File: src/rtl/aes_pkg.sv
// Shared AES definitions: byte type, block size and the (Inv)ShiftRows index tables
// used by the byte-serial round stages.
package aes_pkg;

  localparam int AES_BLOCK_BYTES = 16;

  typedef logic [7:0] aes_byte_t;
  typedef logic [3:0] aes_idx_t;

  localparam aes_idx_t LAST_IDX = aes_idx_t'(AES_BLOCK_BYTES - 1);

  // Output index -> source index, column-major state (idx = 4*col + row).
  localparam aes_idx_t SR_MAP [AES_BLOCK_BYTES] = '{
    4'd0,  4'd5,  4'd10, 4'd15,
    4'd4,  4'd9,  4'd14, 4'd3,
    4'd8,  4'd13, 4'd2,  4'd7,
    4'd12, 4'd1,  4'd6,  4'd11
  };

  localparam aes_idx_t INV_SR_MAP [AES_BLOCK_BYTES] = '{
    4'd0,  4'd13, 4'd10, 4'd7,
    4'd4,  4'd1,  4'd14, 4'd11,
    4'd8,  4'd5,  4'd2,  4'd15,
    4'd12, 4'd9,  4'd6,  4'd3
  };

  function automatic aes_idx_t sr_src_idx(input logic inverse, input aes_idx_t out_idx);
    return inverse ? INV_SR_MAP[out_idx] : SR_MAP[out_idx];
  endfunction

endpackage

File: src/rtl/aes_sr_bank.sv
// One 16-byte AES state buffer: synchronous write port, combinational read port.
module aes_sr_bank
  import aes_pkg::*;
(
  input  logic      clk,
  input  logic      wr_en,
  input  aes_idx_t  wr_addr,
  input  aes_byte_t wr_data,
  input  aes_idx_t  rd_addr,
  output aes_byte_t rd_data
);

  aes_byte_t mem [AES_BLOCK_BYTES];

  // NOTE: the storage array has no reset; the full flags in the parent decide
  // whether its contents are meaningful, so clearing it would only cost area.
  always_ff @(posedge clk) begin
    if (wr_en) mem[wr_addr] <= wr_data;
  end

  assign rd_data = mem[rd_addr];

endmodule

File: src/rtl/aes_shift_rows_stream.sv
// Byte-serial AES (Inv)ShiftRows stage: ping-pong buffers, one fills while the other
// drains in permuted order, valid/ready on both sides.
module aes_shift_rows_stream
  import aes_pkg::*;
#(
  parameter int BYTE_W  = 8,
  parameter bit INVERSE = 1'b0
) (
  input  logic              clk,
  input  logic              rst,
  input  logic              clear,
  input  logic              in_valid,
  output logic              in_ready,
  input  logic [BYTE_W-1:0] in_data,
  output logic              out_valid,
  input  logic              out_ready,
  output logic [BYTE_W-1:0] out_data,
  output logic              out_last
);

  logic       wr_bank;
  logic       rd_bank;
  aes_idx_t   wr_cnt;
  aes_idx_t   rd_cnt;
  logic [1:0] bank_full;
  logic [1:0] bank_full_nxt;

  logic       in_fire;
  logic       out_fire;
  logic       wr_done;
  logic       rd_done;
  logic [1:0] bank_wr_en;
  aes_idx_t   rd_addr;
  aes_byte_t  bank_rd [2];
  aes_byte_t  rd_mux;

  assign in_ready  = !bank_full[wr_bank];
  assign out_valid = bank_full[rd_bank];
  assign in_fire   = in_valid && in_ready;
  assign out_fire  = out_valid && out_ready;
  assign wr_done   = in_fire && (wr_cnt == LAST_IDX);
  assign rd_done   = out_fire && (rd_cnt == LAST_IDX);

  // Both banks share one read address; only the selected bank's data is used.
  assign rd_addr = sr_src_idx(INVERSE, rd_cnt);

  for (genvar b = 0; b < 2; b++) begin : g_bank
    assign bank_wr_en[b] = in_fire && !clear && (wr_bank == 1'(b));

    aes_sr_bank u_bank (
      .clk     (clk),
      .wr_en   (bank_wr_en[b]),
      .wr_addr (wr_cnt),
      .wr_data (in_data),
      .rd_addr (rd_addr),
      .rd_data (bank_rd[b])
    );
  end

  assign rd_mux   = bank_rd[rd_bank];
  assign out_data = out_valid ? rd_mux : '0;
  assign out_last = out_valid && (rd_cnt == LAST_IDX);

  // Fill-complete and drain-complete always hit different banks, so both may
  // land in the same cycle.
  // NOTE: default every always_comb output first so no path leaves it
  // unassigned and infers a latch.
  always_comb begin
    bank_full_nxt = bank_full;
    if (wr_done) bank_full_nxt[wr_bank] = 1'b1;
    if (rd_done) bank_full_nxt[rd_bank] = 1'b0;
  end

  // NOTE: sequential state uses non-blocking assignments so every register
  // samples the pre-edge values regardless of statement order.
  always_ff @(posedge clk or posedge rst) begin
    if (rst) begin
      wr_bank   <= 1'b0;
      rd_bank   <= 1'b0;
      wr_cnt    <= '0;
      rd_cnt    <= '0;
      bank_full <= '0;
    end else if (clear) begin
      wr_bank   <= 1'b0;
      rd_bank   <= 1'b0;
      wr_cnt    <= '0;
      rd_cnt    <= '0;
      bank_full <= '0;
    end else begin
      bank_full <= bank_full_nxt;
      if (in_fire) begin
        wr_cnt <= wr_cnt + 4'd1;
        if (wr_done) wr_bank <= ~wr_bank;
      end
      if (out_fire) begin
        rd_cnt <= rd_cnt + 4'd1;
        if (rd_done) rd_bank <= ~rd_bank;
      end
    end
  end

endmodule

File: config.mk
export PLATFORM = asap7
export DESIGN_NAME = aes_shift_rows_stream
export DESIGN_NICKNAME = d
export VERILOG_FILES = /design/src/rtl/aes_pkg.sv /design/src/rtl/aes_sr_bank.sv /design/src/rtl/aes_shift_rows_stream.sv
export SDC_FILE = /design/constraint.sdc
export NUM_CORES = 1
export LEC_CHECK = 0
export BUFFER_PORTS_ARGS = -buffer_cell BUFx3_ASAP7_75t_R
export CORE_MARGIN = 1
export CORE_UTILIZATION = 45
export CORNER = TC
export CTS_BUF_LIST = BUFx4_ASAP7_75t_R
export DETAILED_ROUTE_END_ITERATION = 7
export PLACE_DENSITY = 0.62
export SLEW_MARGIN = 20
export SYNTH_ARGS = -nofsm -noshare
export SYNTH_HDL_FRONTEND = slang
export SYNTH_HIERARCHICAL = 1
export SYNTH_MINIMUM_KEEP_SIZE = 0
export SYNTH_SLANG_ARGS = --single-unit
File: constraint.sdc
# times in ps, capacitances in fF
create_clock -name clk -period 440 [get_ports clk]
set_clock_uncertainty 15 [all_clocks]
set_input_delay 22 -clock clk [delete_from_list [all_inputs] [get_ports clk]]
set_output_delay 22 -clock clk [all_outputs]
set_load 2 [all_outputs]
==> key figures, run 1 <==
Global route
  – Largest net degree at the start of global routing: 81
  – Number of global-route vias before repair: 11300
  – Wire length of the first global-routing pass: 6.01 mm
  – Global-route congestion overflow total: 0
  – Global-route usage over all layers: 9.19%

CTS
  – Buffers from clock root to sink, at most: 3
  – H-tree depth: 2
  – Num CTS Buffers: 46
  – Root buffer cell: BUFx4
  – Clock insertion delay at the later pin of the skew report: 100 ps
  – TritonCTS clock tree: built
  – TritonCTS Sinks: 268
  – Clock transition time at the flip-flop clock pins of the worst setup and hold paths: 18 ps

Setup path
  – CP Launch Type: register
  – WS Path Type: register to output pin
  – Cells along the critical path: BUFx3 > INVx4 > BUFx16f > OA211x2 > OA33x2 > AND2x2 > AO21x1 > AND2x2 > BUFx6f
  – Maximum net fanout on the critical path: 80
  – Worst EP required: 403 ps
  – Arrival time at the worst endpoint: 487 ps
  – Cell repeated most along the worst path: AND2x2
  – Crit path capture type: output pin
  – Worst setup path endpoint: out_data[6]
  – Critical path origin: rd_cnt[1]$_DFFE_PP0P_
  – Max stage delay on crit path: 69 ps
  – Worst R2R Setup Slack: 59 ps
  – Slowest stage cell, crit path: OA211x2
  – Worst R2R Start: wr_cnt[2]$_DFFE_PP0P_
  – Number of cells traversed by the worst register-to-register path: 5
  – Capture point of the worst reg-to-reg path: g_bank[1].u_bank/mem[4][2]$_DFFE_PP_

Pwr
  – Clk network pwr share: 36.4%
  – Largest vdd supply drop: 0.00281 V
  – PD cells: 7220 nW/µm²
  – Standby leakage power: 208 nW
  – Proportion of power drawn by combinational gates: 9.5%
  – Cell-internal power: 1.12 mW
  – Part of the power in registers: 54.1%
  – Switching share of power: 23.5%
  – Sw Pwr: 0.343 mW

Logic synthesis
  – Synthesis warning total: 34
  – Fraction of post-synthesis cell area in the top cell type by area: 38.5%
  – Cell with the most instances after synthesis: NAND2x1
  – Ranking of synthesized cells by instance count: NAND2x1 (329), DFFHQNx1 (256), OA21x2 (192)
  – Async set or reset register ratio after synthesis: 4.48%
  – Cell accounting for the most synthesized area: DFFHQNx1
  – Synth unique cells: 35
  – Leading post-synthesis cells by cell area: DFFHQNx1 (39%), NAND2x1 (15%), OA21x2 (10%)
  – Synthesized instance count: 1485
  – Post-Syn Area: 194 µm²
  – Post-synthesis area per instance: 0.131 µm²
  – Fraction of the yosys area taken by sequential cells: 40.9%
  – Number of synthesized register bits: 268
  – Most instantiated flip-flop cell in the synthesis netlist: DFFHQNx1

Floorplan
  – Initial Util: 45.7%
  – Horizontal die dimension: 22.8 µm
  – Core Rows: 76
  – Overall die height: 22.8 µm
  – Ports placed on the boundary: 24
  – Area of the core region: 424 µm²
  – Die Area: 518 µm²

Detailed routing
  – Drc violations: 0
  – Routed wl M4: 253 µm
  – Detailed-route wire length: 3.92 mm
  – Vias after detailed routing: 12700
  – Routed wire per std cell: 2.31 µm
  – Sum of M3 wire segment lengths after detailed routing: 1.94 mm
  – Post-route M2 wirelength: 1.64 mm
  – Number of routed nets with antenna violations: 0
  – Mean number of vias per cell: 7.45
  – Top metal layer carrying routed signals: M5
  – First-pass iteration count of the detailed router: 4
  – Starting DRT DRC Count: 317

STA
  – Worst slew margin: 39.9%
  – Fin. Hold Viols: 0
  – Min setup slack post-route: -84.0 ps
  – Min cycle time layout: 524 ps
  – Max Fclk: 1910 MHz
  – Pins Over Slew Limit: 0
  – Fraction of the cycle the final worst path needs: 119%
  – Setup-failing EPs final: 8
  – Unrepaired setup endpoints after global routing: true
  – Total Negative Setup Slacks: -635 ps
  – Transition time of the tightest slew-check pin: 192 ps

Job
  – Max Cap Viol: 0

Hold path
  – Type of the tightest min-delay check: input pin to register

Finish
  – Final non-filler cell total: 1699
  – Area Overhead vs Synth: 4.18%
  – Number of diodes: 0
  – Fraction of layout instances using a drive strength above 1: 41.1%
  – Number of nets in the layout: 1534

Placed design
  – Placed cell count: 1572
  – DP Wirelength: 2.46 mm
  – Number of buffers added on ports: 23
  – Final weighted congestion in routability-driven placement: 0.565

Run status
  – Violated checks: negative setup slack
  – Result of the run: finished with violations
-- layout make-up --
class                      instances  area, µm²
clock buffer                      67       6.84
clock inverter                     7      0.437
fill                            2125        222
inverter                         152       6.91
multi-input combinational        931       93.3
sequential                       268       79.2
tap                              152       4.43
tie                               12      0.525
timing repair buffer             109       10.2
timing repair inverter             1     0.0583
-- flip-flops by register name, summed over array words and instances (netlist names) --
register           cells
rd_cnt                 4
bank_full              2
wr_bank                1
rd_bank                1
wr_cnt                 4
g_bank.u_bank/mem    256
-- worst max-delay path, delay by kind of cell (launching register included) --
| kind | cells | cell delay [ps] |
|---|---|---|
| AOI/OAI and AO/OA | 3 | 138 |
| buffers and inverters | 4 | 81 |
| DFF | 1 | 61 |
| and+or+nand+nor | 2 | 47 |
-- stage by stage --
stage                     cell area, µm²  hold WS (ps)  power, mW  utilization, %  setup slack (ps)
after CTS                            201         0.921       1.47            47.4             -53.5
after detailed placement             189          29.4      0.944            44.5              40.8
after floorplan                      194          3.61      0.924               -              66.9
after global routing                 202          3.98       1.50            47.6             -78.6
final                                202          10.6       1.46            47.6             -84.0
after global placement               189          28.4      0.944            44.5              42.5
-- worst min-delay path by stage --
stage                                                 endpoint  cells after the start  slack [ps]        from
after CTS                                rd_cnt[2]$_DFFE_PP0P_                      6         0.9   out_ready
after global placement                   wr_cnt[0]$_DFFE_PP0P_                      2          28       clear
final                     g_bank[0].u_bank/mem[5][2]$_DFFE_PP_                      4          11  in_data[2]
after detailed placement                 wr_cnt[0]$_DFFE_PP0P_                      2          29       clear
after global routing                     wr_cnt[0]$_DFFE_PP0P_                      8           4       clear
after floorplan                          rd_cnt[0]$_DFFE_PP0P_                      1           4       clear
-- timing repair --
item / 4_1_cts / 5_1_grt
hold buffers: 40 / 1
cloned: 1 / 0
hold endpoints to repair: 280 / 2
setup endpoints to repair: 8 / 8
pin swaps: 15 / 22
gates resized for setup: 22 / 13
setup buffers: 10 / 2
-- layout by cell type (no fill, tap or decap), drive strengths merged, types with 2 or more instances in the layout --
| master | instances |
|---|---|
| NAND2 | 329 |
| DFFHQN | 256 |
| OA21 | 192 |
| BUF | 176 |
| INV | 160 |
| OA211 | 128 |
| AO21 | 74 |
| NOR2 | 68 |
| AND2 | 41 |
| OA33 | 32 |
| AND3 | 16 |
| DFFASRHQN | 12 |
| TIEHI | 12 |
| OR5 | 12 |
| OR4 | 12 |
| XNOR2 | 9 |
| OR2 | 4 |
| AND4 | 4 |
| AOI21 | 2 |
| AOI221 | 2 |
| OR3 | 2 |
-- cells by family (layout without fill, tap and decap cells) --
logic type | count (synthesis) | in the layout | share of synthesized area [%]
other | 1 | 12 | 0.0226
DFF | 268 | 268 | 40.9
xor gates and xnor gates | 10 | 10 | 0.827
buffers and inverters | 285 | 336 | 11.6
and+or+nand+nor | 490 | 490 | 22.6
AOI/OAI and AO/OA | 431 | 431 | 24.1
-- power by group through the flow --
stage | Clock (mW) | Combinational, mW | Sequential, mW
after global placement | 0 | 0.129 | 0.814
after global routing | 0.566 | 0.145 | 0.790
after CTS | 0.539 | 0.138 | 0.789
after floorplan | 0 | 0.114 | 0.811
after detailed placement | 0 | 0.130 | 0.814
final | 0.531 | 0.138 | 0.789
-- per-layer routing --
layer,track usage (%),vias up
M7,0,-
M6,0,0
M5,2.05,0
M4,1.79,87
M3,19.1,530
M2,21.7,7050
M1,-,4999
(Power assumes the default switching activity.)
==> inputs of run 2 (changes only) <==
PLACE_DENSITY = not set   (was 0.62)
==> run 2 against run 1 <==
  * The run still ends with negative setup slack unresolved
  * Worst setup slack gained 34 ps
  * Sequential power about the same
  * Clock power rose by 2%
  * Count of clock-buffer cells in the layout rose by 2
  * First-iteration DRC count decreased by 3.2%
  * Die area unchanged
  * Combinational power about the same
  * Sequential share of layout area is essentially flat
  * Register-to-register slack improved by 7 ps
  * Final cell count grew 0.35%
  * Power up 0.39%
  * Critical path type unchanged
==> key figures, run 2 (synthesis results as in run 1) <==
Run status
  – Result of the run: finished with violations
  – Violated checks: negative setup slack

Floorplan
  – Overall die height: 22.8 µm
  – Horizontal die dimension: 22.8 µm
  – Initial Util: 45.7%
  – Area of the core region: 424 µm²
  – Core Rows: 76
  – Ports placed on the boundary: 24
  – Die Area: 518 µm²

Global route
  – GRT M2 Usage: 24.5%
  – M4 global-route usage: 1.95%
  – GR M3 Demand/Resource: 17.4%
  – Global-route congestion overflow total: 0
  – Wire length of the first global-routing pass: 6.14 mm
  – Number of global-route vias before repair: 11200
  – Global-route usage over all layers: 9.45%
  – Global-route layer with the greatest usage: M2
  – Largest net degree at the start of global routing: 58

Placed design
  – Placed Area: 189 µm²
  – Final weighted congestion in routability-driven placement: 0.547
  – Placed cell count: 1578
  – DP Wirelength: 2.43 mm
  – Number of buffers added on ports: 23

STA
  – Worst slew margin: 49.3%
  – Fin. Hold Viols: 0
  – Fraction of the cycle the final worst path needs: 111%
  – Pins Over Slew Limit: 0
  – Transition time of the tightest slew-check pin: 162 ps
  – Min setup slack post-route: -49.7 ps
  – Min cycle time layout: 490 ps
  – Setup-failing EPs final: 8
  – Unrepaired setup endpoints after global routing: true
  – Max Fclk: 2040 MHz

Finish
  – Area Overhead vs Synth: 4.19%
  – Final non-filler cell total: 1705
  – Number of diodes: 0
  – Highest-count cells in the layout ignoring fill and taps: NAND2x1 (325), DFFHQNx1 (256), OA21x2 (192)
  – Number of nets in the layout: 1541
  – Register with the highest flop count: g_bank.u_bank/mem
  – Largest registers: g_bank.u_bank/mem (256), rd_cnt (4), wr_cnt (4)
  – Fraction of layout instances using a drive strength above 1: 41.1%
  – Area of all placed cells without fillers: 202 µm²
  – Fillcell total: 2201
  – Final standard cell utilization of the core: 47.6%
  – Number of flip-flops in the largest register: 256
  – Most common cell after layout, fill and taps aside: NAND2x1

Setup path
  – Capture point of the worst reg-to-reg path: g_bank[0].u_bank/mem[14][0]$_DFFE_PP_
  – Arrival time at the worst endpoint: 453 ps
  – WS Path Type: register to output pin
  – Worst EP required: 403 ps
  – Crit path capture type: output pin
  – Worst R2R Setup Slack: 66 ps
  – Worst R2R Start: wr_cnt[2]$_DFFE_PP0P_
  – Cells along the critical path: BUFx3 > INVx4 > BUFx16f > NAND2x1 > OA211x2 > OA33x2 > AND2x4 > AND2x2 > AO21x1 > AND2x2 > BUFx6f
  – Cell repeated most along the worst path: AND2x2
  – Number of cells traversed by the worst register-to-register path: 6
  – Max stage delay on crit path: 57 ps
  – Slowest stage cell, crit path: DFFASRHQNx1
  – CP Launch Type: register
  – Maximum net fanout on the critical path: 57

Detailed routing
  – Routed wire per std cell: 2.37 µm
  – Starting DRT DRC Count: 307
  – First-pass iteration count of the detailed router: 4
  – Mean number of vias per cell: 7.49
  – Number of routed nets with antenna violations: 0
  – Drc violations: 0
  – Vias after detailed routing: 12800
  – Detailed-route wire length: 4.04 mm

CTS
  – TritonCTS clock tree: built
  – Buffers from clock root to sink, at most: 3
  – Clock transition time at the flip-flop clock pins of the worst setup and hold paths: 18 ps
  – H-tree depth: 2
  – Clock insertion delay at the later pin of the skew report: 98 ps
  – Num CTS Buffers: 48
  – Root buffer cell: BUFx4
  – TritonCTS Sinks: 268

Hold path
  – Worst hold path startpoint: out_ready
  – Type of the tightest min-delay check: input pin to register
  – Worst Hold Endpoint: rd_cnt[0]$_DFFE_PP0P_
  – Cell depth of the worst min-delay path: 7

Pwr
  – PnR Total Power: 1.46 mW
  – Standby leakage power: 209 nW
  – Largest vdd supply drop: 0.00193 V
  – PD cells: 7250 nW/µm²

Job
  – Max Cap Viol: 0
run 2: cell count changes in the layout (fill, tap and decap cells not counted), sizes merged:
cell  change
BUF       +6
run 2: worst max path at each step:
stage / startpoint / to / slack (ps) / depth (start not counted)
4_1_cts: rd_cnt[1]$_DFFE_PP0P_ / out_data[4] / -68 / 9
3_3_place_gp: rd_cnt[1]$_DFFE_PP0P_ / out_data[4] / 17 / 10
2_1_floorplan: rd_cnt[0]$_DFFE_PP0P_ / out_data[1] / 67 / 10
6_report: rd_cnt[0]$_DFFE_PP0P_ / out_data[4] / -50 / 11
3_5_place_dp: rd_cnt[1]$_DFFE_PP0P_ / out_data[4] / 14 / 10
5_1_grt: rd_cnt[1]$_DFFE_PP0P_ / out_data[7] / -61 / 9
run 2: metrics by stage:
| step | hold slack, ps | setup TNS (ps) | worst slack [ps] |
|---|---|---|---|
| 4_1_cts | 2.32 | -532 | -67.9 |
| 6_report | 9.49 | -355 | -49.7 |
| 5_1_grt | 2.63 | -463 | -61.2 |
| 3_5_place_dp | 26.4 | 0 | 14.3 |
| 3_3_place_gp | 26.5 | 0 | 16.7 |
| 2_1_floorplan | 3.61 | 0 | 66.9 |
run 2: timing repair:
item,4_1_cts,5_1_grt
endpoints found under the hold margin,280,0
gates resized for setup,9,27
pin swaps,2,5
cloned,2,0
setup endpoints to repair,8,8
hold buffers,39,0
setup buffers,4,7
run 2: layer usage:
| metal | up-vias | routed length (µm) |
|---|---|---|
| M4 | 97 | 284 |
| M2 | 7101 | 1840 |
| M7 | - | 0 |
| M3 | 553 | 1810 |
| M1 | 5012 | - |
| M6 | 0 | 0 |
| M5 | 0 | 105 |
run 2: area by class of cell:
class | count | area, µm² | area share (%)
multi-input combinational | 931 | 92.6 | 45.9
timing repair inverter | 2 | 0.117 | 0.0577
tie | 12 | 0.525 | 0.260
inverter | 152 | 6.97 | 3.45
tap | 152 | 4.43 | 2.19
clock inverter | 6 | 0.365 | 0.180
timing repair buffer | 113 | 10.7 | 5.31
sequential | 268 | 79.2 | 39.2
clock buffer | 69 | 7.04 | 3.49
run 2: worst max-delay path, delay by kind of cell, from the launching register on:
kind	cells	cell delay, ps
AO/OA/AOI/OAI	3	106
buffers and inverters	4	89
AND/OR/NAND/NOR	4	81
flip-flops	1	57
run 2: power breakdown:
part	leakage (nW)	internal [mW]	switching, mW
registers	56.4	0.763	0.0265
clock network	8.57	0.280	0.259
logic	144	0.0784	0.0567
total	209	1.12	0.343
==> inputs of run 3 (changes only) <==
CELL_PAD_IN_SITES_DETAIL_PLACEMENT = 0   (was not set)
CELL_PAD_IN_SITES_GLOBAL_PLACEMENT = 2   (was not set)
CORE_UTILIZATION = 44   (was 45)
PLACE_DENSITY_LB_ADDON = 0.1   (was not set)
==> run 3 against run 2 <==
  * The run still ends with negative setup slack unresolved
  * Count of clock-buffer cells in the layout grew 9
  * Via count grew 1.9%
  * Die area grew 2.1%
  * Critical path depth shrank 1
  * Design area grew 2.4%
  * Routed wire length grew 9.0%
  * Register-to-register slack lost 2 ps
  * Sequential power is essentially flat
==> key figures, run 3 (synthesis results as in run 1) <==
Setup path
  – Largest delay share family, worst path: compound AO/OA/AOI/OAI gates
  – Number of cells traversed by the worst register-to-register path: 5
  – WS Path Type: register to output pin
  – Number of buffers and inverters on the critical path: 3
  – Cells along the critical path: INVx4 > BUFx10 > NAND2x1 > OA211x2 > OA33x2 > AND2x2 > AND2x2 > AO21x1 > AND2x2 > BUFx3
  – Maximum net fanout on the critical path: 32
  – Max stage delay on crit path: 78 ps
  – Capture point of the worst reg-to-reg path: g_bank[1].u_bank/mem[6][1]$_DFFE_PP_
  – Cell repeated most along the worst path: AND2x2
  – Worst EP required: 403 ps
  – Arrival time at the worst endpoint: 450 ps
  – Worst R2R Start: wr_cnt[0]$_DFFE_PP0P_
  – Worst R2R Setup Slack: 64 ps
  – CP Launch Type: register
  – Crit path capture type: output pin
  – Critical path depth in cells: 10
  – Slowest stage cell, crit path: DFFASRHQNx1

STA
  – Min cycle time layout: 487 ps
  – Worst slew margin: 49.9%
  – Min setup slack post-route: -47.0 ps
  – Fin. Hold Viols: 0
  – Unrepaired setup endpoints after global routing: true
  – Transition time of the tightest slew-check pin: 160 ps
  – Max Fclk: 2050 MHz
  – Fraction of the cycle the final worst path needs: 111%
  – Pins Over Slew Limit: 0
  – Total Negative Setup Slacks: -352 ps
  – Setup-failing EPs final: 8

Run status
  – Violated checks: negative setup slack
  – Result of the run: finished with violations

Floorplan
  – Ports placed on the boundary: 24
  – Area of the core region: 436 µm²
  – Overall die height: 23.0 µm
  – Initial Util: 44.5%
  – Core Rows: 77
  – Horizontal die dimension: 23.0 µm
  – Die Area: 529 µm²

Finish
  – Register with the highest flop count: g_bank.u_bank/mem
  – Fillcell total: 2328
  – Number of nets in the layout: 1557
  – Fraction of layout instances using a drive strength above 1: 42.2%
  – Number of diodes: 0
  – Most common cell after layout, fill and taps aside: NAND2x1
  – Number of flip-flops in the largest register: 256
  – Final non-filler cell total: 1735
  – Largest registers: g_bank.u_bank/mem (256), rd_cnt (4), wr_cnt (4)
  – Area of all placed cells without fillers: 207 µm²
  – Final standard cell utilization of the core: 47.5%
  – Highest-count cells in the layout ignoring fill and taps: NAND2x1 (325), DFFHQNx1 (256), OA21x2 (192)
  – Area Overhead vs Synth: 6.74%

Placed design
  – Placed cell count: 1572
  – Final weighted congestion in routability-driven placement: 0.551
  – DP Wirelength: 2.48 mm
  – Number of buffers added on ports: 23
  – Placed Area: 189 µm²

CTS
  – Root buffer cell: BUFx4
  – Buffers from clock root to sink, at most: 3
  – TritonCTS clock tree: built
  – Num CTS Buffers: 50
  – H-tree depth: 2
  – Clock transition time at the flip-flop clock pins of the worst setup and hold paths: 19 ps
  – Clock insertion delay at the later pin of the skew report: 101 ps
  – TritonCTS Sinks: 268

Pwr
  – Largest vdd supply drop: 0.00222 V
  – Standby leakage power: 221 nW
  – PD cells: 7340 nW/µm²
  – PnR Total Power: 1.52 mW

Hold path
  – Cell depth of the worst min-delay path: 7
  – Worst Hold Endpoint: wr_cnt[1]$_DFFE_PP0P_
  – Type of the tightest min-delay check: input pin to register
  – Worst hold path startpoint: in_valid

Global route
  – Global-route usage over all layers: 9.62%
  – Wire length of the first global-routing pass: 6.40 mm
  – Largest net degree at the start of global routing: 81
  – Global-route congestion overflow total: 0
  – Number of global-route vias before repair: 11200

Detailed routing
  – Drc violations: 0
  – Starting DRT DRC Count: 223
  – Detailed-route wire length: 4.40 mm
  – First-pass iteration count of the detailed router: 4
  – Routed wire per std cell: 2.54 µm
  – Vias after detailed routing: 13000
  – Number of routed nets with antenna violations: 0
  – Mean number of vias per cell: 7.50

Job
  – Max Cap Viol: 0
run 3: cell count changes in the layout (fill, tap and decap cells not counted), sizes merged:
cell / change
BUF: +25
INV: +3
run 3: what timing repair did:
action / in CTS / in global routing
gates resized for setup: 30 / 36
endpoints found under the hold margin: 280 / 0
setup buffers: 10 / 12
pin swaps: 12 / 15
gates cloned: 4 / 8
hold buffers: 40 / 0
endpoints found under the setup margin: 9 / 8
run 3: metal layers:
| layer | share of wire, % | track usage (%) | vias up | wire length, µm |
|---|---|---|---|---|
| M7 | 0 | 0 | - | 0 |
| M6 | 0 | 0 | 0 | 0 |
| M5 | 2.3 | 2.22 | 0 | 101 |
| M4 | 6.2 | 1.96 | 99 | 272 |
| M3 | 47 | 18.7 | 545 | 2060 |
| M2 | 45 | 24.1 | 7306 | 1970 |
| M1 | - | - | 5056 | - |
run 3: final cells by class:
cell class                      count  area (µm²)  area share (%)
Clock inverter                     11       0.642           0.310
Multi-Input combinational cell    931        92.8            44.8
Tie cell                           12       0.525           0.254
Inverter                          152        7.03            3.40
Sequential cell                   268        79.2            38.3
Timing Repair Buffer              129        14.3            6.92
Tap cell                          154        4.49            2.17
Clock buffer                       78        7.96            3.85
run 3: through the flow:
stage / hold slack (ps) / setup slack [ps]
after detailed placement: 29.0 / 36.5
after CTS: 0.164 / -56.0
after global placement: 28.5 / 35.5
after floorplan: 3.61 / 66.9
final: 8.18 / -47.0
after global routing: 0.868 / -66.3
run 3: worst max-delay path by stage:
stage | start | endpoint
final | rd_cnt[0]$_DFFE_PP0P_ | out_data[4]
after global routing | rd_cnt[0]$_DFFE_PP0P_ | out_data[1]
after CTS | rd_cnt[1]$_DFFE_PP0P_ | out_data[2]
after detailed placement | rd_cnt[1]$_DFFE_PP0P_ | out_data[2]
after global placement | rd_cnt[1]$_DFFE_PP0P_ | out_data[2]
after floorplan | rd_cnt[0]$_DFFE_PP0P_ | out_data[1]
run 3: power breakdown:
| group | internal [mW] | switching (mW) | total (mW) | leakage [nW] |
|---|---|---|---|---|
| clock network | 0.318 | 0.275 | 0.593 | 9.87 |
| logic | 0.0785 | 0.0594 | 0.138 | 155 |
| registers | 0.762 | 0.0253 | 0.788 | 56.4 |
run 3: worst register-to-register path: stages, from the launching register on:
cell         delay, ps
DFFASRHQNx1         77
INVx1               56
BUFx3               45
OR5x1              102
NAND2x1             38
OA21x2              26
